The PDK used here is ASAP7 with modified .lib files: the timing, capacitance and power values were changed, while the .lef, .gds and wire RC files are unchanged. All results below are for the modified .lib, and differ from what the original PDK gives.

`src/rtl/bit_packer.sv`:
```
// -----------------------------------------------------------------------------
// bit_packer
//
// Takes variable-length codes (0-16 bits per cycle) and packs them MSB-first
// into a continuous bitstream. The stream leaves as 16-bit words through a
// small show-ahead output FIFO with valid/ready handshaking. A flush request
// pads the last partial word, emits it, waits for the FIFO to drain and then
// pulses FlushDone.
//
// Optional feature: define BIT_PACKER_STOP_BIT_EN to make the flush append a
// single '1' stop bit before the zero fill. With this enabled a flush always
// emits a word, even when no bits are pending. Without it the flush only
// zero-fills, and emits nothing when no bits are pending.
//
// Parameters:
//   FIFO_DEPTH   output FIFO depth in 16-bit words (power of 2, >= 2)
//
// Ports:
//   Clk          clock, sole clock domain
//   Reset        synchronous, active-high reset
//   Enable       module enable; low clears all state on the clock edge
//   Code         right-justified code bits; the low CodeLen bits are used
//   CodeLen      code length 0-16; values 17-31 are treated as 16
//   CodeValid    Code/CodeLen valid
//   CodeReady    code accepted when CodeValid & CodeReady
//   Flush        request to pad and emit the final partial word
//   FlushDone    one-cycle pulse: flush complete and FIFO empty
//   WordOut      packed word; the first bit of the stream is in bit 15
//   WordValid    WordOut valid
//   WordReady    sink accepts the word when WordValid & WordReady
//   BitsPending  number of bits held in the accumulator (0-15)
// -----------------------------------------------------------------------------
module bit_packer #(
    parameter int FIFO_DEPTH = 4
) (
    input  logic        Clk,
    input  logic        Reset,
    input  logic        Enable,
    input  logic [15:0] Code,
    input  logic [4:0]  CodeLen,
    input  logic        CodeValid,
    output logic        CodeReady,
    input  logic        Flush,
    output logic        FlushDone,
    output logic [15:0] WordOut,
    output logic        WordValid,
    input  logic        WordReady,
    output logic [4:0]  BitsPending
);

    localparam int AW = (FIFO_DEPTH > 1) ? $clog2(FIFO_DEPTH) : 1;

    typedef enum logic [1:0] {
        S_RUN,
        S_PAD,
        S_DRAIN
    } state_t;

    state_t        state_q, state_d;
    logic [31:0]   acc_q, acc_d;
    logic [4:0]    cnt_q, cnt_d;
    logic          done_q, done_d;

    logic [15:0]   mem_q [FIFO_DEPTH];
    logic [AW-1:0] wr_ptr_q, rd_ptr_q;
    logic [AW:0]   count_q;

    logic          clr;
    logic          fifo_full, fifo_empty;
    logic          accept, push, pop;
    logic [15:0]   push_word;
    logic [4:0]    len;
    logic [15:0]   mask, masked;
    logic [5:0]    sh, sum;
    logic [31:0]   placed, acc_ins;
    logic          pad_has_word;
    logic [15:0]   pad_word;

    assign clr        = Reset | ~Enable;
    assign fifo_full  = (count_q == (AW+1)'(FIFO_DEPTH));
    assign fifo_empty = (count_q == '0);

    // Conservative: a pop in the same cycle does not reopen the input.
    assign CodeReady   = Enable & ~Reset & (state_q == S_RUN) & ~fifo_full;
    assign accept      = CodeValid & CodeReady;
    assign WordValid   = ~fifo_empty;
    assign WordOut     = fifo_empty ? 16'h0000 : mem_q[rd_ptr_q];
    assign pop         = WordValid & WordReady;
    assign FlushDone   = done_q;
    assign BitsPending = cnt_q;

    // Code alignment: the masked code lands at acc[31-cnt -: len], i.e. it is
    // shifted up so that its LSB sits at bit (32 - cnt - len). Since
    // cnt <= 15 and len <= 16 the shift is always between 1 and 32.
    always_comb begin
        len     = (CodeLen > 5'd16) ? 5'd16 : CodeLen;
        mask    = (len == 5'd16) ? 16'hFFFF : ((16'd1 << len) - 16'd1);
        masked  = Code & mask;
        sh      = 6'd32 - {1'b0, cnt_q} - {1'b0, len};
        placed  = {16'h0000, masked} << sh;
        acc_ins = acc_q | placed;
        sum     = {1'b0, cnt_q} + {1'b0, len};
    end

    // Bits below the pending count are always zero, so the top half of the
    // accumulator is already the zero-filled word.
`ifdef BIT_PACKER_STOP_BIT_EN
    assign pad_has_word = 1'b1;
    assign pad_word     = acc_q[31:16] | (16'h8000 >> cnt_q);
`else
    assign pad_has_word = (cnt_q != 5'd0);
    assign pad_word     = acc_q[31:16];
`endif

    always_comb begin
        state_d   = state_q;
        acc_d     = acc_q;
        cnt_d     = cnt_q;
        done_d    = 1'b0;
        push      = 1'b0;
        push_word = 16'h0000;
        case (state_q)
            S_RUN: begin
                if (accept) begin
                    if (sum >= 6'd16) begin
                        push      = 1'b1;
                        push_word = acc_ins[31:16];
                        acc_d     = {acc_ins[15:0], 16'h0000};
                        cnt_d     = 5'(sum - 6'd16);
                    end else begin
                        acc_d = acc_ins;
                        cnt_d = sum[4:0];
                    end
                end
                // Any code accepted this cycle is appended before the flush.
                if (Flush) begin
                    state_d = S_PAD;
                end
            end
            S_PAD: begin
                if (!pad_has_word) begin
                    acc_d   = '0;
                    cnt_d   = '0;
                    state_d = S_DRAIN;
                end else if (!fifo_full) begin
                    push      = 1'b1;
                    push_word = pad_word;
                    acc_d     = '0;
                    cnt_d     = '0;
                    state_d   = S_DRAIN;
                end
            end
            S_DRAIN: begin
                if (fifo_empty) begin
                    done_d  = 1'b1;
                    state_d = S_RUN;
                end
            end
            default: begin
                state_d = S_RUN;
            end
        endcase
    end

    always_ff @(posedge Clk) begin
        if (clr) begin
            state_q  <= S_RUN;
            acc_q    <= '0;
            cnt_q    <= '0;
            done_q   <= 1'b0;
            wr_ptr_q <= '0;
            rd_ptr_q <= '0;
            count_q  <= '0;
        end else begin
            state_q <= state_d;
            acc_q   <= acc_d;
            cnt_q   <= cnt_d;
            done_q  <= done_d;
            if (push) begin
                wr_ptr_q <= wr_ptr_q + 1'b1;
            end
            if (pop) begin
                rd_ptr_q <= rd_ptr_q + 1'b1;
            end
            if (push && !pop) begin
                count_q <= count_q + 1'b1;
            end else if (!push && pop) begin
                count_q <= count_q - 1'b1;
            end
        end
    end

    // Storage is not reset; emptiness is tracked by the pointers and count.
    always_ff @(posedge Clk) begin
        if (push) begin
            mem_q[wr_ptr_q] <= push_word;
        end
    end

endmodule

```
`config.mk`:
```
export PLATFORM = asap7
export DESIGN_NAME = bit_packer
export DESIGN_NICKNAME = d
export VERILOG_FILES = /design/src/rtl/bit_packer.sv
export SDC_FILE = /design/constraint.sdc
export NUM_CORES = 1
export LEC_CHECK = 0
export BUFFER_PORTS_ARGS = -buffer_cell BUFx2_ASAP7_75t_R
export CORE_ASPECT_RATIO = 1.5
export CORE_MARGIN = 0.75
export CORE_UTILIZATION = 42
export CORNER = WC
export DETAILED_ROUTE_END_ITERATION = 16
export GPL_TIMING_DRIVEN = 0
export RECOVER_POWER = 25
export SKIP_LAST_GASP = 1
export SYNTH_ARGS = -nofsm -noshare
export SYNTH_HDL_FRONTEND = slang
export SYNTH_SLANG_ARGS = --single-unit
export WC_NLDM_LIB_FILES = /design/modified/asap7sc7p5t_AO_RVT_SS_nldm_211120.lib /design/modified/asap7sc7p5t_INVBUF_RVT_SS_nldm_220122.lib /design/modified/asap7sc7p5t_OA_RVT_SS_nldm_211120.lib /design/modified/asap7sc7p5t_SIMPLE_RVT_SS_nldm_211120.lib /design/modified/asap7sc7p5t_SEQ_RVT_SS_nldm_220123.lib
```
`constraint.sdc`:
```
# times in ps, capacitances in fF
create_clock -name Clk -period 3020 [get_ports Clk]
set_input_delay 151 -clock Clk [delete_from_list [all_inputs] [get_ports Clk]]
set_output_delay 151 -clock Clk [all_outputs]
set_load 2 [all_outputs]
```
`asap7_excerpts/config.mk`:
```
# Excerpt of asap7/config.mk
# A value set with ?= is a default, which the design's own settings replace.
export DONT_USE_CELLS          = *x1p*_ASAP7* *xp*_ASAP7*
export DONT_USE_CELLS          += SDF* ICG*
export MIN_ROUTING_LAYER       ?= M2
export MIN_CLK_ROUTING_LAYER   ?= M4
export MAX_ROUTING_LAYER       ?= M7
```
`asap7_excerpts/tech.lef`:
```
# Excerpt of asap7/lef/asap7_tech_1x_201209.lef
LAYER M1
  TYPE ROUTING ;
  DIRECTION VERTICAL ;
  PITCH 0.036 ;
  WIDTH 0.018 ;
END M1
LAYER M2
  TYPE ROUTING ;
  DIRECTION HORIZONTAL ;
  WIDTH 0.018 ;
  PITCH 0.045 0.036 ;
END M2
LAYER M3
  TYPE ROUTING ;
  DIRECTION VERTICAL ;
  PITCH 0.036 ;
  WIDTH 0.018 ;
END M3
LAYER M4
  TYPE ROUTING ;
  DIRECTION HORIZONTAL ;
  PITCH 0.048 ;
  WIDTH 0.024 ;
END M4
LAYER M5
  TYPE ROUTING ;
  DIRECTION VERTICAL ;
  PITCH 0.048 ;
  WIDTH 0.024 ;
END M5
LAYER M6
  TYPE ROUTING ;
  DIRECTION HORIZONTAL ;
  PITCH 0.064 ;
  WIDTH 0.032 ;
END M6
LAYER M7
  TYPE ROUTING ;
  DIRECTION VERTICAL ;
  PITCH 0.064 ;
  WIDTH 0.032 ;
  TYPE ROUTING ;
  DIRECTION VERTICAL ;
END M7
# Excerpt of asap7/lef/asap7sc7p5t_28_R_1x_220121a.lef
SITE asap7sc7p5t
  CLASS CORE ;
  SIZE 0.054 BY 0.270 ;
END asap7sc7p5t
```
`asap7_excerpts/setRC.tcl`:
```
# Excerpt of asap7/setRC.tcl
# Resistance in kohm and capacitance in fF, per um of wire. Final timing uses extracted values instead.
set_layer_rc -layer M2 -resistance 4.62311E-02 -capacitance 1.84542E-01
set_layer_rc -layer M3 -resistance 3.63251E-02 -capacitance 1.53955E-01
set_layer_rc -layer M4 -resistance 2.03083E-02 -capacitance 1.89434E-01
set_layer_rc -layer M5 -resistance 1.93005E-02 -capacitance 1.71593E-01
set_layer_rc -layer M6 -resistance 1.18619E-02 -capacitance 1.76146E-01
set_layer_rc -layer M7 -resistance 1.25311E-02 -capacitance 1.47030E-01
set_wire_rc -signal -resistance 3.23151E-02 -capacitance 1.73323E-01
set_wire_rc -clock -resistance 5.13971E-02 -capacitance 1.44549E-01
```
`asap7_excerpts/modified/cells.lib`:
```
/* modified .lib: these are not the original PDK's values */
/* An excerpt, not the whole library; the values are the modified ones that the flow read. It holds,
   for a selection of cell families, the type with the most instances after synthesis of the first
   run. It also covers part of the worst setup path after layout of the first run. Some of that
   path's arcs have their delay table, with only the index points near the path's slews and loads.
   Where several tables fit an arc's edges, the slowest sets its delay; tables that set no delay on
   this path are left out. The other tables are samples, cut to their first index points. All files
   have the units and conditions of the first. Other cells, attributes and tables are omitted. */
/* /design/modified/asap7sc7p5t_AO_RVT_SS_nldm_211120.lib (modified) */
library (asap7sc7p5t_AO_RVT_SS_nldm_211120) {
  delay_model : table_lookup;
  capacitive_load_unit (1,ff);
  leakage_power_unit : "1pW";
  time_unit : "1ps";
  voltage_unit : "1V";
  nom_voltage : 0.63;
  lu_table_template (delay_template_7x7_x1) {
    variable_1 : input_net_transition;
    variable_2 : total_output_net_capacitance;
  }
  power_lut_template (power_template_7x7_x1) {
    variable_1 : input_transition_time;
    variable_2 : total_output_net_capacitance;
  }
  cell (AO21x1_ASAP7_75t_R) {
    area : 0.08748;
    leakage_power () {
      value : 1675.35;
    }
    pin (Y) {
      direction : output;
      function : "(A1 * A2) + (B)";
      internal_power () {
        related_pin : "B";
        when : "(!A1 * !A2)";
        rise_power (power_template_7x7_x1) {
          index_1 ("5, 10, 20");
          index_2 ("0.72, 1.44, 2.88");
          values ( \
            "0.0767877, 0.0793067, 0.0812318", \
            "0.0745634, 0.0771799, 0.0792869", \
            "0.0704738, 0.0727889, 0.0754103" \
          );
        }
      }
    }
    pin (A1) {
      direction : input;
      capacitance : 0.45791;
    }
    pin (A2) {
      direction : input;
      capacitance : 0.470144;
    }
    pin (B) {
      direction : input;
      capacitance : 0.470935;
    }
  }
  cell (AOI21x1_ASAP7_75t_R) {
    area : 0.11664;
    pin (Y) {
      direction : output;
      function : "(!A1 * !B) + (!A2 * !B)";
      timing () {
        related_pin : "B";
        timing_sense : negative_unate;
        timing_type : combinational;
        when : "(A1 * !A2)";
        cell_rise (delay_template_7x7_x1) {
          index_1 ("20, 40, 80");
          index_2 ("0.36, 0.72");
          values ( \
            "19.4557, 22.2063", \
            "24.4079, 28.0382", \
            "30.5355, 35.4553" \
          );
        }
      }
    }
    pin (A1) {
      direction : input;
      capacitance : 0.916211;
    }
    pin (A2) {
      direction : input;
      capacitance : 0.787963;
    }
    pin (B) {
      direction : input;
      capacitance : 0.949051;
    }
  }
}
/* /design/modified/asap7sc7p5t_INVBUF_RVT_SS_nldm_220122.lib (modified) */
library (asap7sc7p5t_INVBUF_RVT_SS_nldm_211120) {
  lu_table_template (delay_template_7x7_x1) {
    variable_1 : input_net_transition;
    variable_2 : total_output_net_capacitance;
  }
  cell (BUFx2_ASAP7_75t_R) {
    area : 0.0729;
    leakage_power () {
      value : 1508.72;
    }
    pin (Y) {
      direction : output;
      function : "A";
      timing () {
        related_pin : "A";
        timing_sense : positive_unate;
        timing_type : combinational;
        cell_fall (delay_template_7x7_x1) {
          index_1 ("10, 20, 40");
          index_2 ("5.76, 11.52");
          values ( \
            "64.5032, 86.7969", \
            "70.0811, 92.4142", \
            "80.872, 102.973" \
          );
        }
      }
    }
    pin (A) {
      direction : input;
      capacitance : 0.41533;
    }
  }
  cell (INVx1_ASAP7_75t_R) {
    area : 0.04374;
    leakage_power () {
      value : 629.371;
    }
    pin (Y) {
      direction : output;
      function : "!A";
    }
    pin (A) {
      direction : input;
      capacitance : 0.422499;
    }
  }
  cell (INVx4_ASAP7_75t_R) {
    area : 0.08748;
    pin (Y) {
      direction : output;
      function : "!A";
      timing () {
        related_pin : "A";
        timing_sense : negative_unate;
        timing_type : combinational;
        cell_rise (delay_template_7x7_x1) {
          index_1 ("40, 80, 160");
          index_2 ("2.88, 5.76, 11.52");
          values ( \
            "21.7123, 29.4461, 41.0406", \
            "28.6458, 39.4997, 55.6318", \
            "37.4559, 52.2415, 74.8094" \
          );
        }
      }
    }
    pin (A) {
      direction : input;
      capacitance : 1.58479;
    }
  }
}
/* /design/modified/asap7sc7p5t_OA_RVT_SS_nldm_211120.lib (modified) */
library (asap7sc7p5t_OA_RVT_SS_nldm_211120) {
  lu_table_template (delay_template_7x7_x1) {
    variable_1 : input_net_transition;
    variable_2 : total_output_net_capacitance;
  }
  power_lut_template (power_template_7x7_x1) {
    variable_1 : input_transition_time;
    variable_2 : total_output_net_capacitance;
  }
  cell (OA21x2_ASAP7_75t_R) {
    area : 0.10206;
    leakage_power () {
      value : 3144.56;
    }
    pin (Y) {
      direction : output;
      function : "(A1 * B) + (A2 * B)";
      timing () {
        related_pin : "A1";
        timing_sense : positive_unate;
        timing_type : combinational;
        cell_rise (delay_template_7x7_x1) {
          index_1 ("5, 10");
          index_2 ("1.44, 2.88, 5.76");
          values ( \
            "28.9894, 34.5595, 44.2815", \
            "30.4593, 36.0371, 45.7622" \
          );
        }
      }
      internal_power () {
        related_pin : "B";
        when : "(!A1 * A2)";
        rise_power (power_template_7x7_x1) {
          index_1 ("5, 10");
          index_2 ("1.44, 2.88");
          values ( \
            "0.234012, 0.244292", \
            "0.230738, 0.240655" \
          );
        }
      }
    }
    pin (A1) {
      direction : input;
      capacitance : 0.456574;
    }
    pin (A2) {
      direction : input;
      capacitance : 0.483202;
    }
    pin (B) {
      direction : input;
      capacitance : 0.473131;
    }
  }
}
/* /design/modified/asap7sc7p5t_SIMPLE_RVT_SS_nldm_211120.lib (modified) */
library (asap7sc7p5t_SIMPLE_RVT_SS_nldm_211120) {
  lu_table_template (delay_template_7x7_x1) {
    variable_1 : input_net_transition;
    variable_2 : total_output_net_capacitance;
  }
  cell (AND2x2_ASAP7_75t_R) {
    area : 0.08748;
    leakage_power () {
      value : 2326.21;
    }
    pin (Y) {
      direction : output;
      function : "(A * B)";
    }
    pin (A) {
      direction : input;
      capacitance : 0.353522;
    }
    pin (B) {
      direction : input;
      capacitance : 0.387407;
    }
  }
  cell (AND2x4_ASAP7_75t_R) {
    area : 0.1458;
    pin (Y) {
      direction : output;
      function : "(A * B)";
      timing () {
        related_pin : "B";
        timing_sense : positive_unate;
        timing_type : combinational;
        cell_fall (delay_template_7x7_x1) {
          index_1 ("20, 40, 80, 160");
          index_2 ("2.88, 5.76, 11.52");
          values ( \
            "57.7065, 65.9337, 79.9916", \
            "70.3016, 78.3102, 92.3464", \
            "89.5913, 98.3206, 112.851", \
            "115.537, 125.31, 140.547" \
          );
        }
      }
    }
    pin (A) {
      direction : input;
      capacitance : 0.752722;
    }
    pin (B) {
      direction : input;
      capacitance : 0.72275;
    }
  }
  cell (FAx1_ASAP7_75t_R) {
    area : 0.20412;
    leakage_power () {
      value : 2730.37;
    }
    pin (CON) {
      direction : output;
      function : "(!A * !B) + (!A * !CI) + (!B * !CI)";
      timing () {
        related_pin : "CI";
        timing_sense : negative_unate;
        timing_type : combinational;
        when : "(A * !B)";
        cell_fall (delay_template_7x7_x1) {
          index_1 ("20, 40, 80, 160, 320");
          index_2 ("0.72, 1.44, 2.88");
          values ( \
            "29.6087, 37.3264, 52.6798", \
            "37.6991, 45.5276, 60.524", \
            "49.8441, 60.048, 77.4332", \
            "65.7957, 80.3032, 103.451", \
            "87.2294, 106.213, 138.631" \
          );
        }
      }
    }
    pin (SN) {
      direction : output;
      function : "(A * B * !CI) + (A * !B * CI) + (!A * B * CI) + (!A * !B * !CI)";
    }
    pin (A) {
      direction : input;
      capacitance : 1.24425;
    }
    pin (B) {
      direction : input;
      capacitance : 1.36143;
    }
    pin (CI) {
      direction : input;
      capacitance : 1.03311;
    }
  }
  cell (NAND2x1_ASAP7_75t_R) {
    area : 0.08748;
    leakage_power () {
      value : 856.716;
    }
    pin (Y) {
      direction : output;
      function : "(!A) + (!B)";
    }
    pin (A) {
      direction : input;
      capacitance : 0.73067;
    }
    pin (B) {
      direction : input;
      capacitance : 0.730311;
    }
  }
  cell (NAND2x2_ASAP7_75t_R) {
    area : 0.1458;
    pin (Y) {
      direction : output;
      function : "(!A) + (!B)";
      timing () {
        related_pin : "A";
        timing_sense : negative_unate;
        timing_type : combinational;
        cell_fall (delay_template_7x7_x1) {
          index_1 ("80, 160");
          index_2 ("5.76, 11.52, 23.04");
          values ( \
            "38.5807, 53.9867, 80.794", \
            "49.7172, 69.5906, 100.921" \
          );
        }
      }
    }
    pin (A) {
      direction : input;
      capacitance : 1.41506;
    }
    pin (B) {
      direction : input;
      capacitance : 1.50965;
    }
  }
  cell (NOR2x1_ASAP7_75t_R) {
    area : 0.08748;
    leakage_power () {
      value : 1136.13;
    }
    pin (Y) {
      direction : output;
      function : "(!A * !B)";
      timing () {
        related_pin : "A";
        timing_sense : negative_unate;
        timing_type : combinational;
        cell_rise (delay_template_7x7_x1) {
          index_1 ("5, 10");
          index_2 ("0.72, 1.44, 2.88");
          values ( \
            "15.6181, 20.8262, 31.1287", \
            "17.446, 22.6928, 33.0376" \
          );
        }
      }
    }
    pin (A) {
      direction : input;
      capacitance : 0.667546;
    }
    pin (B) {
      direction : input;
      capacitance : 0.678514;
    }
  }
  cell (OR3x1_ASAP7_75t_R) {
    area : 0.08748;
    leakage_power () {
      value : 1309.9;
    }
    pin (Y) {
      direction : output;
      function : "(A) + (B) + (C)";
      timing () {
        related_pin : "C";
        timing_sense : positive_unate;
        timing_type : combinational;
        cell_fall (delay_template_7x7_x1) {
          index_1 ("40, 80");
          index_2 ("1.44, 2.88");
          values ( \
            "100.966, 117.342", \
            "112.097, 128.871" \
          );
        }
      }
    }
    pin (A) {
      direction : input;
      capacitance : 0.527212;
    }
    pin (B) {
      direction : input;
      capacitance : 0.490467;
    }
    pin (C) {
      direction : input;
      capacitance : 0.490967;
    }
  }
  cell (XNOR2x2_ASAP7_75t_R) {
    area : 0.16038;
    leakage_power () {
      value : 2427.17;
    }
    pin (Y) {
      direction : output;
      function : "(A * B) + (!A * !B)";
      timing () {
        related_pin : "A";
        timing_sense : positive_unate;
        timing_type : combinational;
        when : "B";
        cell_rise (delay_template_7x7_x1) {
          index_1 ("5, 10");
          index_2 ("1.44, 2.88, 5.76");
          values ( \
            "34.4817, 40.8453, 51.8405", \
            "35.9127, 42.2786, 53.2749" \
          );
        }
      }
    }
    pin (A) {
      direction : input;
      capacitance : 0.884147;
    }
    pin (B) {
      direction : input;
      capacitance : 0.841615;
    }
  }
}
/* /design/modified/asap7sc7p5t_SEQ_RVT_SS_nldm_220123.lib (modified) */
library (asap7sc7p5t_SEQ_RVT_SS_nldm_220123) {
  lu_table_template (delay_template_7x7) {
    variable_1 : input_net_transition;
    variable_2 : total_output_net_capacitance;
  }
  power_lut_template (passive_power_template_7x1) {
    variable_1 : input_transition_time;
  }
  cell (DFFHQNx1_ASAP7_75t_R) {
    area : 0.2916;
    leakage_power () {
      value : 2864.9;
    }
    pin (QN) {
      direction : output;
      function : "IQN";
      timing () {
        related_pin : "CLK";
        timing_sense : non_unate;
        timing_type : rising_edge;
        cell_fall (delay_template_7x7) {
          index_1 ("20, 40");
          index_2 ("0.72, 1.44, 2.88");
          values ( \
            "92.225, 102.522, 118.743", \
            "100.696, 110.988, 127.213" \
          );
        }
      }
    }
    pin (CLK) {
      direction : input;
      capacitance : 0.352844;
      internal_power () {
        when : "(!D * !QN)";
        fall_power (passive_power_template_7x1) {
          index_1 ("5, 10, 20");
          values ( \
            "0.735622, 0.732194, 0.725516" \
          );
        }
      }
    }
    pin (D) {
      direction : input;
      capacitance : 0.414534;
    }
    ff (IQN,IQNN) {
      clocked_on : "CLK";
      next_state : "!D";
    }
  }
}
```
Results with the modified .lib:
# Word level (Yosys, flattened, before mapping)
# Memory sizes are Yosys's and may differ from the RTL's. A register that Yosys moved wholly into a read port is not among the register bits.
# Cells that the tools add are included.
dict set report word_totals {
  wordCells 89
  register_bits 47
  n_memories 1
  ram_bits 64
}
dict set report op_classes {
  n_bitwise 13
  n_shift 2
  n_eq_ne 8
  n_addsub 9
  n_reduce_logical 12
  magnitude_cmp 2
  n_mux 35
}
# name words width read_ports rd_ports_with_merged_regs write_ports line_no
set memory_table {}
lappend memory_table {mem_q 4 16 1 1 1 64} ;# logic [15:0] mem_q [FIFO_DEPTH];
# operator n
set ops {}
lappend ops {{32-bit two-way mux} 4}
lappend ops {{16-bit two-way mux} 6}
lappend ops {{32-bit one-hot mux with 2 select lines} 1}
lappend ops {{32-bit OR} 1}
lappend ops {{16-bit one-hot mux with 2 select lines} 1}
lappend ops {{16-bit by 6-bit << shifter with 32-bit output} 1}
lappend ops {{5-bit two-way mux} 5}
lappend ops {{16-bit AND} 1}
lappend ops {{1-bit by 5-bit << shifter with 16-bit output, first input constant} 1}
lappend ops {{16-bit by 1-bit subtractor with 16-bit output, second input constant} 1}
lappend ops {{2-bit two-way mux} 6}
lappend ops {{5-bit one-hot mux with 2 select lines} 1}
lappend ops {{1-bit two-way mux} 7}
lappend ops {{5-bit by 5-bit adder with 6-bit output} 1}
lappend ops {{6-bit by 5-bit greater-or-equal comparator with 1-bit output, second input constant} 1}
lappend ops {{3-bit two-way mux} 2}
lappend ops {{2-bit != test, second input constant} 3}
lappend ops {{2-bit one-hot mux with 3 select lines} 1}
lappend ops {{3-bit AND reduction} 2}
lappend ops {{6-bit by 5-bit subtractor with 6-bit output} 1}
lappend ops {{6-bit by 5-bit subtractor with 6-bit output, first input constant} 1}
lappend ops {{1-bit AND} 5}
lappend ops {{5-bit == test, second input constant} 1}
lappend ops {{5-bit greater-than comparator, second input constant} 1}
lappend ops {{18 further kinds} 26}

# Depth between registers and ports, before layout
# Gate-level depths: netlist of the first run.
dict set report depth {
  word_depth 11
  ltp_mapped 16
  ltp_nobuf 13
}

# Worst setup path before layout of the first run
# Ideal clock, no wire load.
dict set report synth_timing {
  path_type {input to register}
  start {in CodeLen[4]}
  end {mem mem_q[3][11]}
  setup_ps 36.2
  arrival_ps 1043.0
  n_path_buf 4
  required_time_ps 2983.8
  slack_ps 1940.9
  path_stages 14
  cell_sequence {BUFx3 -> BUFx2 -> OR4x1 -> AOI21x1 -> FAx1 -> INVx1 -> FAx1 -> BUFx2 -> BUFx2 -> OR3x1 -> OR3x1 -> OA211x2 -> NOR2x1 -> AO21x1}
}
dict set report synth_via {
  elab_chain_len 11
  word_cells_on_any_way 20
}
# element line_no
set synth_rtl {}
lappend synth_rtl {{start, declared} 40} ;# input logic [4:0] CodeLen,
lappend synth_rtl {{5-bit greater-than comparator} 96} ;# len = (CodeLen > 5'd16) ? 5'd16 : CodeLen;
lappend synth_rtl {{5-bit two-way mux *} 96}
lappend synth_rtl {{1-bit by 5-bit << shifter with 16-bit output} 97} ;# mask = (len == 5'd16) ? 16'hFFFF : ((16'd1 << len) - 16'd1);
lappend synth_rtl {{16-bit by 1-bit subtractor with 16-bit output} 97}
lappend synth_rtl {{16-bit two-way mux} 97}
lappend synth_rtl {{16-bit AND} 98} ;# masked = Code & mask;
lappend synth_rtl {{16-bit by 6-bit << shifter with 32-bit output} 100} ;# placed = {16'h0000, masked} << sh;
lappend synth_rtl {{32-bit OR} 101} ;# acc_ins = acc_q | placed;
lappend synth_rtl {{16-bit two-way mux} 125} ;# if (sum >= 6'd16) begin
lappend synth_rtl {{16-bit two-way mux} 124} ;# if (accept) begin
lappend synth_rtl {{16-bit one-hot mux with 2 select lines} 122} ;# case (state_q)
lappend synth_rtl {{end, declared} 64}
# Every way passes the cells marked *; elsewhere a longest branch is shown, timed or not.

# Worst setup path in the final report of the first run
dict set report layout_timing {
  start {reg cnt_q[0] (netlist: BitsPending[0])}
  end {mem mem_q[2][3]}
}
dict set report layout_via {
  elab_chain_len 7
  word_cells_on_any_way 17
}
# element line_no
set layout_rtl {}
lappend layout_rtl {{start, declared} 61} ;# logic [4:0] cnt_q, cnt_d;
lappend layout_rtl {{start signal, assigned} 177} ;# cnt_q <= cnt_d;
lappend layout_rtl {{6-bit by 5-bit subtractor with 6-bit output or 5-bit by 5-bit adder with 6-bit output (tied branches)} {99, 102}}
lappend layout_rtl {{6-bit by 5-bit subtractor with 6-bit output or 6-bit by 5-bit greater-or-equal comparator with 1-bit output (tied branches)} {99, 125}}
lappend layout_rtl {{16-bit by 6-bit << shifter with 32-bit output or 1-bit two-way mux (tied branches)} {100, 125}}
lappend layout_rtl {{32-bit OR or 1-bit two-way mux (tied branches)} {101, 124}}
lappend layout_rtl {{16-bit two-way mux or 1-bit one-hot mux with 2 select lines (tied branches)} {125, 122}}
lappend layout_rtl {{16-bit two-way mux or 1-bit two-way mux (tied branches)} {124, 195}}
lappend layout_rtl {{16-bit one-hot mux with 2 select lines or 1-bit two-way mux (tied branches)} {122, 196}}
# Parallel ways exist; a longest one is shown, timed or not.

# Cells and area after synthesis of the first run, for the excerpt's cell types
# lib_cell n area_um2
set synth_cells_by_type {}
lappend synth_cells_by_type {DFFHQNx1 113 32.951}
lappend synth_cells_by_type {OA21x2 89 9.083}
lappend synth_cells_by_type {AO21x1 82 7.173}
lappend synth_cells_by_type {NAND2x1 75 6.561}
lappend synth_cells_by_type {INVx1 70 3.062}
lappend synth_cells_by_type {BUFx2 64 4.666}
lappend synth_cells_by_type {AND2x2 58 5.074}
lappend synth_cells_by_type {OR3x1 58 5.074}
lappend synth_cells_by_type {NOR2x1 45 3.937}
lappend synth_cells_by_type {AOI21x1 15 1.750}
lappend synth_cells_by_type {XNOR2x2 8 1.283}
lappend synth_cells_by_type {FAx1 6 1.225}
lappend synth_cells_by_type {AND2x4 2 0.292}
lappend synth_cells_by_type {NAND2x2 1 0.146}
lappend synth_cells_by_type {INVx4 1 0.087}
lappend synth_cells_by_type {{types not in the excerpt (36)} 245 30.137}
lappend synth_cells_by_type {total 932 112.499}

# Slew, load and delay along the final worst setup path of the first run
# Extracted parasitics: loads include the wires, and delays are computed at the effective capacitance, not at the whole load.
dict set report layout_launch {
  path_type {register to register}
  launch_clk_at_ps 192.9
}
# lib_cell arc edges wire_delay_in_ps input_slew_ps load_fF cell_delay_ps
set layout_path_arcs {}
lappend layout_path_arcs {DFFHQNx1 CLK->QN rise->fall 0.0 33.0 0.48 94.4}
lappend layout_path_arcs {BUFx2 A->Y fall->fall 0.0 33.4 7.59 83.5}
lappend layout_path_arcs {OR3x1 A->Y fall->fall 1.9 72.6 0.45 98.8}
lappend layout_path_arcs {BUFx2 A->Y fall->fall 0.0 31.8 6.66 79.2}
lappend layout_path_arcs {INVx4 A->Y fall->rise 1.5 64.4 5.23 33.6}
lappend layout_path_arcs {BUFx12f A->Y rise->rise 0.3 41.6 8.58 53.8}
lappend layout_path_arcs {FAx1 CI->CON rise->fall 1.9 29.2 1.11 37.5}
lappend layout_path_arcs {FAx1 CI->CON fall->rise 0.1 60.6 1.21 60.4}
lappend layout_path_arcs {FAx1 CI->CON rise->fall 0.1 88.1 2.23 71.9}
lappend layout_path_arcs {NAND2x1 A->Y fall->rise 0.0 85.3 4.93 73.5}
lappend layout_path_arcs {NAND2x2 A->Y rise->fall 1.1 96.5 6.03 41.4}
lappend layout_path_arcs {AND2x4 B->Y fall->fall 0.3 76.2 2.17 85.6}
lappend layout_path_arcs {BUFx4f A->Y fall->fall 0.1 30.0 9.28 67.1}
lappend layout_path_arcs {OR3x1 C->Y fall->fall 1.8 50.1 2.03 110.5}
lappend layout_path_arcs {BUFx3 A->Y fall->fall 0.2 61.9 7.09 83.2}
lappend layout_path_arcs {AND2x2 B->Y fall->fall 0.3 51.4 1.01 76.0}
lappend layout_path_arcs {AOI21x1 B->Y fall->rise 0.0 24.8 0.47 21.5}
dict set report layout_path_end {
  arrival_ps 1374.7
  required_time_ps 3177.9
  slack_ps 1803.1
}

Results with the modified .lib:
==> results.toml, run 1 <==
[power]
power_leakage_nw = 1690
p_per_area_nw_per_um2 = 1080
ir_worst_vdd_v = 0.000311

[synthesis]
synth_common_cells = "DFFHQNx1 (113), OA21x2 (89), AO21x1 (82)"
synth.most_common_cell = "DFFHQNx1"
ys_seq_elements = 113
syn_avg_cell_area_sq_um = 0.121
syn_nets = 965
ys_async_sr_fraction_pct = 0
ys_warn_count = 1
yosys.area.top_type = "DFFHQNx1"
syn_area_sq_um = 112
synthFlopType = "DFFHQNx1"
synthDistinctLibCells = 51
synth_area_leaders = "DFFHQNx1 (29%), OA21x2 (8.1%), AO21x1 (6.4%)"
yosysSeqAreaShare_pct = 29.3
syn_inst = 932
synth.top_cell.area_share_pct = 29.3

[cts]
cts_setup_buffers = 0
cts_tree = "built"
clockBufferDepth = 2
cts_resized = 0
clock_sinks = 113
root_buffer = "BUFx4"
cts-hold-fix-buffers = 0
htreeDepth = 4
clkTransAtPathRegs_ps = 33
clk_latency_ps = 193
cts_buffers = 17

[cells_and_area]
layout-drive-gt1-share_pct = 41.4
stdcell_count = 1162
nets = 1034
antenna-diode-count = 0
area_delta_synth_final_pct = 11.8
postLayoutCoreUtil_pct = 47.2

[timing]
finalSetupTns_ps = 0
clock_skew_ps = 13.2
worst-slew-pin-transition_ps = 204
rsz0062_at_grt = "false"
finalHoldViolations = 0
fmax_mhz = 822
fin_crit_sh_pct = 40.3
fin_crit_ps = 1217
slew_viol_final = 0
setup_ws_ps = 1803
setup_viol = 0
relSlewSlack_pct = 36.2

[grt]
grt_usage_pct = 10.8
grt_pass1_vias = 7971
grt_pass1_wl_microns = 4260
grt.overflow.total = 0
grt_max_degree = 17

[placement]
portBuffers = 50
place_hpwl_microns = 2270
place_inst = 1130
dp_worst_setup_slack_ps = 1723
gp_congestion = 0.618

[job]
cap_violations = 0

[floorplanning]
die_area_sq_um = 320
ios = 51
core-area_sq_um = 266
row_count = 74
initial_core_util_pct = 42.2
die-width_microns = 14.9
die_y_microns = 21.5

[critical_path]
cp_max_fo = 10
cp_data_arrival_time_ps = 1375
worstSetupPathType = "flip-flop to flip-flop"
critPathCaptureType = "flip-flop"
worstSetupStartpointType = "flip-flop"
cp_data_required_time_ps = 3178
r2r_slack_ps = 1803

[drt]
firstDrtPassIters = 4
wl_microns = 2810
via_per_inst = 7.33
drt-initial-drc-count = 203
ant_nets = 0
wire_per_inst_microns = 2.42
route.detailed.drc = 0
vias = 8520

[min_path]
hold_path_class = "primary input to flip-flop"

[status]
status = "completed"
[kinds of logic (layout without fill, tap and decap cells)]
group | Yosys count | in the layout | synth area share [%]
flip-flops | 113 | 113 | 29.3
adder cells (fa/ha/maj) | 6 | 6 | 1.09
buffers and inverters | 154 | 236 | 8.77
XOR/XNOR | 11 | 11 | 1.57
AND/OR/NAND/NOR | 320 | 320 | 26.3
AO/OA/AOI/OAI | 328 | 328 | 33.0
[per-layer routing]
metal / GRT usage, % / routed length [microns]
M2: 18.8 / 945
M3: 27.1 / 1660
M4: 2.12 / 104
M5: 3.62 / 104
M6: 0 / 0
M7: 0 / 0
[state kept, by name, summed over array words and instances, names as in the netlist, named ones only]
signal / flops
count_q: 3
acc_q: 32
FlushDone: 1
state_q: 2
wr_ptr_q: 2
mem_q: 64
rd_ptr_q: 2
BitsPending: 5
[worst max-delay path, stage by stage (launching register included)]
cell      delay (ps)
DFFHQNx1          94
BUFx2             84
OR3x1             99
BUFx2             79
INVx4             34
BUFx12f           54
FAx1              38
FAx1              60
FAx1              72
NAND2x1           74
NAND2x2           41
AND2x4            86
BUFx4f            67
OR3x1            110
BUFx3             83
AND2x2            76
AOI21x1           22
[per-stage QoR]
stage               hold slack (ps)  power (mW)  instance area (sq um)
global placement                108      0.0969                    120
global route                   40.1       0.139                    126
CTS                            45.7       0.136                    126
detailed placement              107      0.0970                    120
floorplan                       103      0.0923                    112
finish                         53.5       0.136                    126
[final cells by class]
| type | instances | area [sq um] |
|---|---|---|
| plain buffers | 80 | 6.39 |
| clock buffers | 27 | 5.25 |
| clock inverters | 5 | 0.437 |
| fillers | 1469 | 141 |
| inverters | 74 | 3.32 |
| multi-input cells | 665 | 69.5 |
| flip-flops and latches | 113 | 33.0 |
| well taps | 148 | 4.32 |
| repair buffers | 50 | 3.65 |
[cell usage in the layout, fill, tap and decap left out, drive strengths merged]
cell / instances
AOI221: 1
AO31: 1
AO21: 82
BUF: 157
OA221: 2
OAI21: 23
AND5: 2
DFFHQN: 113
OAI22: 14
AOI22: 2
NAND3: 2
AO221: 9
NAND2: 76
AND2: 60
XOR2: 3
OR4: 9
AND3: 26
INV: 79
AO222: 1
AO33: 1
OA222: 6
OA33: 1
FA: 6
AND4: 18
NOR2: 45
AOI21: 15
AO32: 8
OA21: 89
AOI211: 3
XNOR2: 8
OR3: 59
OA22: 4
AO22: 7
OR2: 15
OA31: 5
NOR3: 8
OA211: 54
[path summary, 6_finish.rpt]
kind / from / end / cells after the start
setup / recovery: BitsPending[0]$_SDFFE_PP0P_ / mem_q[2][3]$_DFFE_PP_ / 16
hold / removal: Enable / acc_q[26]$_SDFFE_PP0P_ / 3
setup reg to reg: BitsPending[0]$_SDFFE_PP0P_ / mem_q[2][3]$_DFFE_PP_ / 16
hold reg to reg: mem_q[3][8]$_DFFE_PP_ / mem_q[3][8]$_DFFE_PP_ / 2
[report_power, final]
group          internal (mW)  switching [mW]  total [mW]  leakage, nW
logic                 0.0177          0.0133      0.0323         1310
registers             0.0612         0.00105      0.0626          282
clock network         0.0282          0.0127      0.0410         92.1
total                  0.107          0.0271       0.136         1690
(Power assumes the default switching activity.)
==> inputs of run 2 (changes only) <==
--- a/config.mk
+++ b/config.mk
@@ -5,6 +5,7 @@
 export SDC_FILE = /design/constraint.sdc
 export NUM_CORES = 1
 export LEC_CHECK = 0
+export ABC_AREA = 1
 export BUFFER_PORTS_ARGS = -buffer_cell BUFx2_ASAP7_75t_R
 export CORE_ASPECT_RATIO = 1.5
 export CORE_MARGIN = 0.75
==> constraint.sdc (replaced) <==
# times in ps, capacitances in fF
create_clock -name Clk -period 1090 [get_ports Clk]
set_input_delay 54.5 -clock Clk [delete_from_list [all_inputs] [get_ports Clk]]
set_output_delay 54.5 -clock Clk [all_outputs]
set_load 2 [all_outputs]
Results with the modified .lib:
==> run 2 against run 1 <==
Clock-buffer cell count is 2 higher. Clock skew fell by 3.1 ps. Register-to-register slack got worse by 1700 ps. Via count down 2.9%. Combinational power grew to 3.3 times the previous value. Maximum frequency increased by 25%. Sequential cell count unchanged. Critical path type unchanged. Largest power group unchanged. Highest routed layer unchanged.
==> results.toml, run 2 <==
[power]
p_sw_uw = 94.4
power.total_uw = 389
p_int_uw = 293
clockPowerShare_pct = 28.4
combPwrFrac_pct = 27.1
power_leakage_nw = 1560
swShare_pct = 24.2
seqPwrFrac_pct = 44.4
ir_worst_vdd_v = 0.000907
p_per_area_nw_per_um2 = 3020

[floorplanning]
initial_core_util_pct = 42.6
die_area_sq_um = 327
die_y_microns = 21.8
die-width_microns = 15.0
core-area_sq_um = 270
row_count = 74
ios = 51

[timing]
fin_crit_ps = 970
finalSetupTns_ps = 0
setup_viol = 0
fin_crit_sh_pct = 89.0
relSlewSlack_pct = 38.4
finalHoldViolations = 0
rsz0062_at_grt = "false"
clock_skew_ps = 10.1
worst-slew-pin-transition_ps = 197
slew_viol_final = 0
fmax_mhz = 1030

[synthesis]
ys_async_sr_fraction_pct = 0
synthFlopType = "DFFHQNx1"
synth_area_leaders = "DFFHQNx1 (29%), OAI21x1 (17%), AO21x1 (13%)"
synth.top_cell.area_share_pct = 28.7
synth.most_common_cell = "AO21x1"
synth_common_cells = "AO21x1 (166), OAI21x1 (163), DFFHQNx1 (113)"
syn_avg_cell_area_sq_um = 0.118
syn_nets = 1006
syn_area_sq_um = 115
yosysSeqAreaShare_pct = 28.7
yosys.area.top_type = "DFFHQNx1"
ys_seq_elements = 113
ys_warn_count = 1
syn_inst = 973
synthDistinctLibCells = 36

[cells_and_area]
largest_register_ffs = 64
regMostFlops = "mem_q"
layout-drive-gt1-share_pct = 20.7
stdcell_count = 1206
nets = 1080
final_common_cell = "AO21x1"
antenna-diode-count = 0
final_cell_mix = "AO21x1 (166), OAI21x1 (163), DFFHQNx1 (113)"
area_delta_synth_final_pct = 12.0

[grt]
grt_pass1_wl_microns = 4150
grt_pass1_vias = 7767
grt.overflow.total = 0
grt_usage_pct = 10.2
grt_max_degree = 17

[drt]
wl_m3_microns = 1610
wl_m2_microns = 930
drt-initial-drc-count = 85
route.detailed.drc = 0
vias = 8271
firstDrtPassIters = 5
ant_nets = 0
via_per_inst = 6.86
dr_wl_m4_microns = 93
wire_per_inst_microns = 2.22
wl_microns = 2680

[critical_path]
r2r_start = "BitsPending[1]$_SDFFE_PP0P_"
r2r_slack_ps = 120
slowest_delay_ps = 122
worstSetupStartpointType = "flip-flop"
crit_end = "mem_q[0][10]$_DFFE_PP_"
startpoint = "BitsPending[1]$_SDFFE_PP0P_"
worstSetupPathType = "flip-flop to flip-flop"
cp_data_required_time_ps = 1265
cp_max_fo = 10
critPathCaptureType = "flip-flop"
r2r_end = "mem_q[0][10]$_DFFE_PP_"
ff2ff_path_depth = 15
path_cells = "INVx1, XOR2x1, AND2x2, FAx1, INVx1, FAx1, BUFx2, INVx2, BUFx4, NAND2x1, OAI21x1, AOI21x1, NAND2x1, AOI21x1, OAI21x1"
crit_slowest_cell = "BUFx4"
cp_data_arrival_time_ps = 1145

[placement]
portBuffers = 49
place_hpwl_microns = 2210
place_inst = 1170
gp_congestion = 0.587

[job]
cap_violations = 0

[status]
status = "completed"

[cts]
cts_tree = "built"
cts_resized = 0
clockBufferDepth = 2
root_buffer = "BUFx4"
clk_latency_ps = 187
clock_sinks = 113
cts_buffers = 17
clkTransAtPathRegs_ps = 32
htreeDepth = 4

[min_path]
hold_path_class = "primary input to flip-flop"
-- run 2: power groups by stage --
stage	combinational, mW	clock [mW]	sequential [mW]
CTS	0.106	0.112	0.173
detailed placement	0.105	0	0.179
global placement	0.105	0	0.179
global route	0.111	0.116	0.173
finish	0.106	0.111	0.173
floorplan	0.0907	0	0.179
-- run 2: worst max-delay path: cells and delay by family, from the launching register on --
kind,cells,cell delay [ps]
adder cells (fa/ha/maj),2,108
XOR/XNOR,1,73
flip-flops,1,93
buffers and inverters,5,386
AND/OR/NAND/NOR,3,146
AO/OA/AOI/OAI,4,143
-- run 2: cell type report --
type / instances / area [sq um]
inverter: 109 / 5.07
clock buffer: 29 / 5.41
multi-input combinational: 683 / 70.9
sequential: 113 / 33.0
clock inverter: 1 / 0.0875
buffer: 68 / 5.92
fill: 1548 / 141
timing repair buffer: 55 / 4.01
tap: 148 / 4.32
-- run 2: kinds of logic (layout without fill, tap and decap cells) --
group	Yosys count	count (layout)	synth area share, %
AOI/OAI and AO/OA	434	434	39.9
and+or+nand+nor	235	235	19.7
adders and majority gates	6	6	1.07
DFF	113	113	28.7
buffers and inverters	177	262	9.62
xor gates and xnor gates	8	8	1.13
-- run 2: worst min-delay path by stage --
stage	from	endpoint	slack, ps	cells past startpoint
detailed placement	mem_q[1][3]$_DFFE_PP_	mem_q[1][3]$_DFFE_PP_	110	2
CTS	Code[10]	acc_q[12]$_SDFFE_PP0P_	9	9
global placement	mem_q[1][1]$_DFFE_PP_	mem_q[1][1]$_DFFE_PP_	110	2
finish	Code[10]	acc_q[20]$_SDFFE_PP0P_	16	9
global route	CodeLen[4]	BitsPending[4]$_SDFFE_PP0P_	6	5
floorplan	Flush	state_q[0]$_SDFFE_PP0P_	93	3
-- run 2: per-stage QoR --
stage | area (sq um) | hold slack (ps) | worst slack (ps) | util (%)
2_1_floorplan | 115 | 92.9 | 221 | -
3_3_place_gp | 123 | 110 | 144 | 45.5
3_5_place_dp | 123 | 110 | 140 | 45.5
4_1_cts | 129 | 9.30 | 132 | 47.7
5_1_grt | 129 | 5.68 | 74.2 | 47.7
6_report | 129 | 16.3 | 120 | 47.7
-- run 2: what timing repair did --
item | in CTS | in global routing
hold endpoints to repair | 7 | 0
hold buffers | 6 | 0
setup buffers | 0 | 0
endpoints found under the setup margin | 0 | 0
-- run 2: routing by layer --
layer  vias to the layer above  GRT usage, %  share of wire [%]
M7                           -             0                  0
M5                           0          2.34                1.6
M4                          40          1.45                3.5
M3                         265          25.6                 60
M2                        4588          19.1                 35
M1                        3378             -                  -
M6                           0             0                  0
==> inputs of run 3 (changes only) <==
--- a/config.mk
+++ b/config.mk
@@ -13,6 +13,7 @@
 export CORNER = WC
 export DETAILED_ROUTE_END_ITERATION = 16
 export GPL_TIMING_DRIVEN = 0
+export PLACE_DENSITY_LB_ADDON = 0.3
 export RECOVER_POWER = 25
 export SKIP_LAST_GASP = 1
 export SYNTH_ARGS = -nofsm -noshare
Results with the modified .lib:
==> run 3 against run 2 <==
Non-clock buffer count unchanged. Clock-buffer cell count down 3. Sequential share of layout area up 0.073 points. Core utilization down 0.14 points. Cell area down 0.28%. Total power down 1.6%. Worst setup slack better by 25 ps. First-iteration DRC count up 29%. Final cell count down 0.17%.
==> results.toml, run 3 (same netlist as run 2, synthesis figures left out) <==
[status]
status = "completed"

[drt]
vias = 8253
drt-initial-drc-count = 110
wl_microns = 2460
via_per_inst = 6.85
ant_nets = 0
firstDrtPassIters = 4
dr_wl_m4_microns = 95
wl_m2_microns = 852
wl_m3_microns = 1460
route.detailed.drc = 0
wire_per_inst_microns = 2.05

[floorplanning]
die_area_sq_um = 327
initial_core_util_pct = 42.6
core-area_sq_um = 270
ios = 51
row_count = 74
die-width_microns = 15.0
die_y_microns = 21.8

[timing]
fin_crit_sh_pct = 86.7
fmax_mhz = 1060
finalHoldViolations = 0
slew_viol_final = 0
finalSetupTns_ps = 0
setup_ws_ps = 145
rsz0062_at_grt = "false"
setup_viol = 0
clock_skew_ps = 11.2
relSlewSlack_pct = 47.7
worst-slew-pin-transition_ps = 167
fin_crit_ps = 945

[cts]
clock_sinks = 113
clockBufferDepth = 2
clk_latency_ps = 188
root_buffer = "BUFx4"
cts_setup_buffers = 0
clkTransAtPathRegs_ps = 32
htreeDepth = 4
cts_buffers = 17
cts_tree = "built"

[job]
cap_violations = 0

[min_path]
hold_start = "CodeLen[4]"
hold_path_class = "primary input to flip-flop"

[grt]
grt.overflow.total = 0
grt_pass1_vias = 8005
grt_usage_pct = 9.55
grt_pass1_wl_microns = 3980
grt_max_degree = 17

[cells_and_area]
antenna-diode-count = 0
layout-drive-gt1-share_pct = 20.5
regMostFlops = "mem_q"
final_cell_mix = "AO21x1 (166), OAI21x1 (163), DFFHQNx1 (113)"
postLayoutCoreUtil_pct = 47.6
largest_register_ffs = 64
area_delta_synth_final_pct = 11.7
nets = 1080
final_common_cell = "AO21x1"

[placement]
dp_worst_setup_slack_ps = 142
gp_congestion = 0.613
portBuffers = 49
place_hpwl_microns = 2060

[critical_path]
r2r_start = "BitsPending[1]$_SDFFE_PP0P_"
worstSetupPathType = "flip-flop to flip-flop"
worstSetupStartpointType = "flip-flop"
crit_slowest_cell = "BUFx4"
critPathCaptureType = "flip-flop"
path_cells = "INVx1, XOR2x1, AND2x2, FAx1, INVx1, FAx1, BUFx2, INVx2, BUFx4, NOR3x1, NOR2x1, AOI21x1, OAI21x1, OAI21x1"
cp_data_required_time_ps = 1244
slowest_delay_ps = 121
cp_data_arrival_time_ps = 1099
cp_max_fo = 10
startpoint = "BitsPending[1]$_SDFFE_PP0P_"

[power]
p_per_area_nw_per_um2 = 2990
power_leakage_nw = 1550
ir_worst_vdd_v = 0.00101
run 3: cell count changes in the layout (fill, tap and decap cells not counted), sizes merged:
cell,change
INV,+1
BUF,-3
run 3: report_power, final:
| part | total [mW] | internal, mW | switching (mW) |
|---|---|---|---|
| Clock | 0.105 | 0.0720 | 0.0330 |
| Combinational | 0.105 | 0.0452 | 0.0588 |
| Sequential | 0.173 | 0.170 | 0.00236 |
| Total | 0.383 | 0.287 | 0.0942 |
run 3: per-stage QoR:
stage	total power [mW]	hold slack (ps)	area [sq um]	cells
after floorplan	0.269	92.9	115	973
after CTS	0.384	8.22	128	1204
after detailed placement	0.284	110	123	1170
after global placement	0.284	109	123	1170
after global routing	0.394	5.26	128	1204
final	0.383	16.4	128	1204
run 3: timing repair:
| item | CTS | global route |
|---|---|---|
| resized for setup | 0 | 0 |
| hold buffers | 6 | 0 |
| hold endpoints to repair | 9 | 0 |
run 3: per-layer routing:
| layer | share of wire (%) | up-vias | global-route usage, % |
|---|---|---|---|
| M1 | - | 3375 | - |
| M2 | 35 | 4546 | 17.8 |
| M3 | 59 | 278 | 23.5 |
| M4 | 3.9 | 54 | 1.67 |
| M5 | 2.3 | 0 | 2.57 |
| M6 | 0 | 0 | 0 |
| M7 | 0 | - | 0 |
run 3: layout make-up:
cell class	count	area, sq um
fill	1516	141
multi-input combinational	683	70.9
sequential	113	33.0
buffer	68	5.93
inverter	109	5.07
clock buffer	26	4.94
tap	148	4.32
timing repair buffer	55	4.01
clock inverter	2	0.175
run 3: worst paths after layout:
kind                            endpoint  slack, ps  depth (start not counted)
min          BitsPending[4]$_SDFFE_PP0P_         16                          5
max reg2reg        mem_q[1][3]$_DFFE_PP_        145                         14
min reg2reg       mem_q[0][11]$_DFFE_PP_        111                          2
max                mem_q[1][3]$_DFFE_PP_        145                         14
run 3: worst max-delay path, delay by kind of cell (launching register included):
kind / cells / cell delay, ps
buffers and inverters: 5 / 389
AND/OR/NAND/NOR: 3 / 137
XOR/XNOR: 1 / 70
adder cells (fa/ha/maj): 2 / 108
flip-flops: 1 / 93
AO/OA/AOI/OAI: 3 / 106
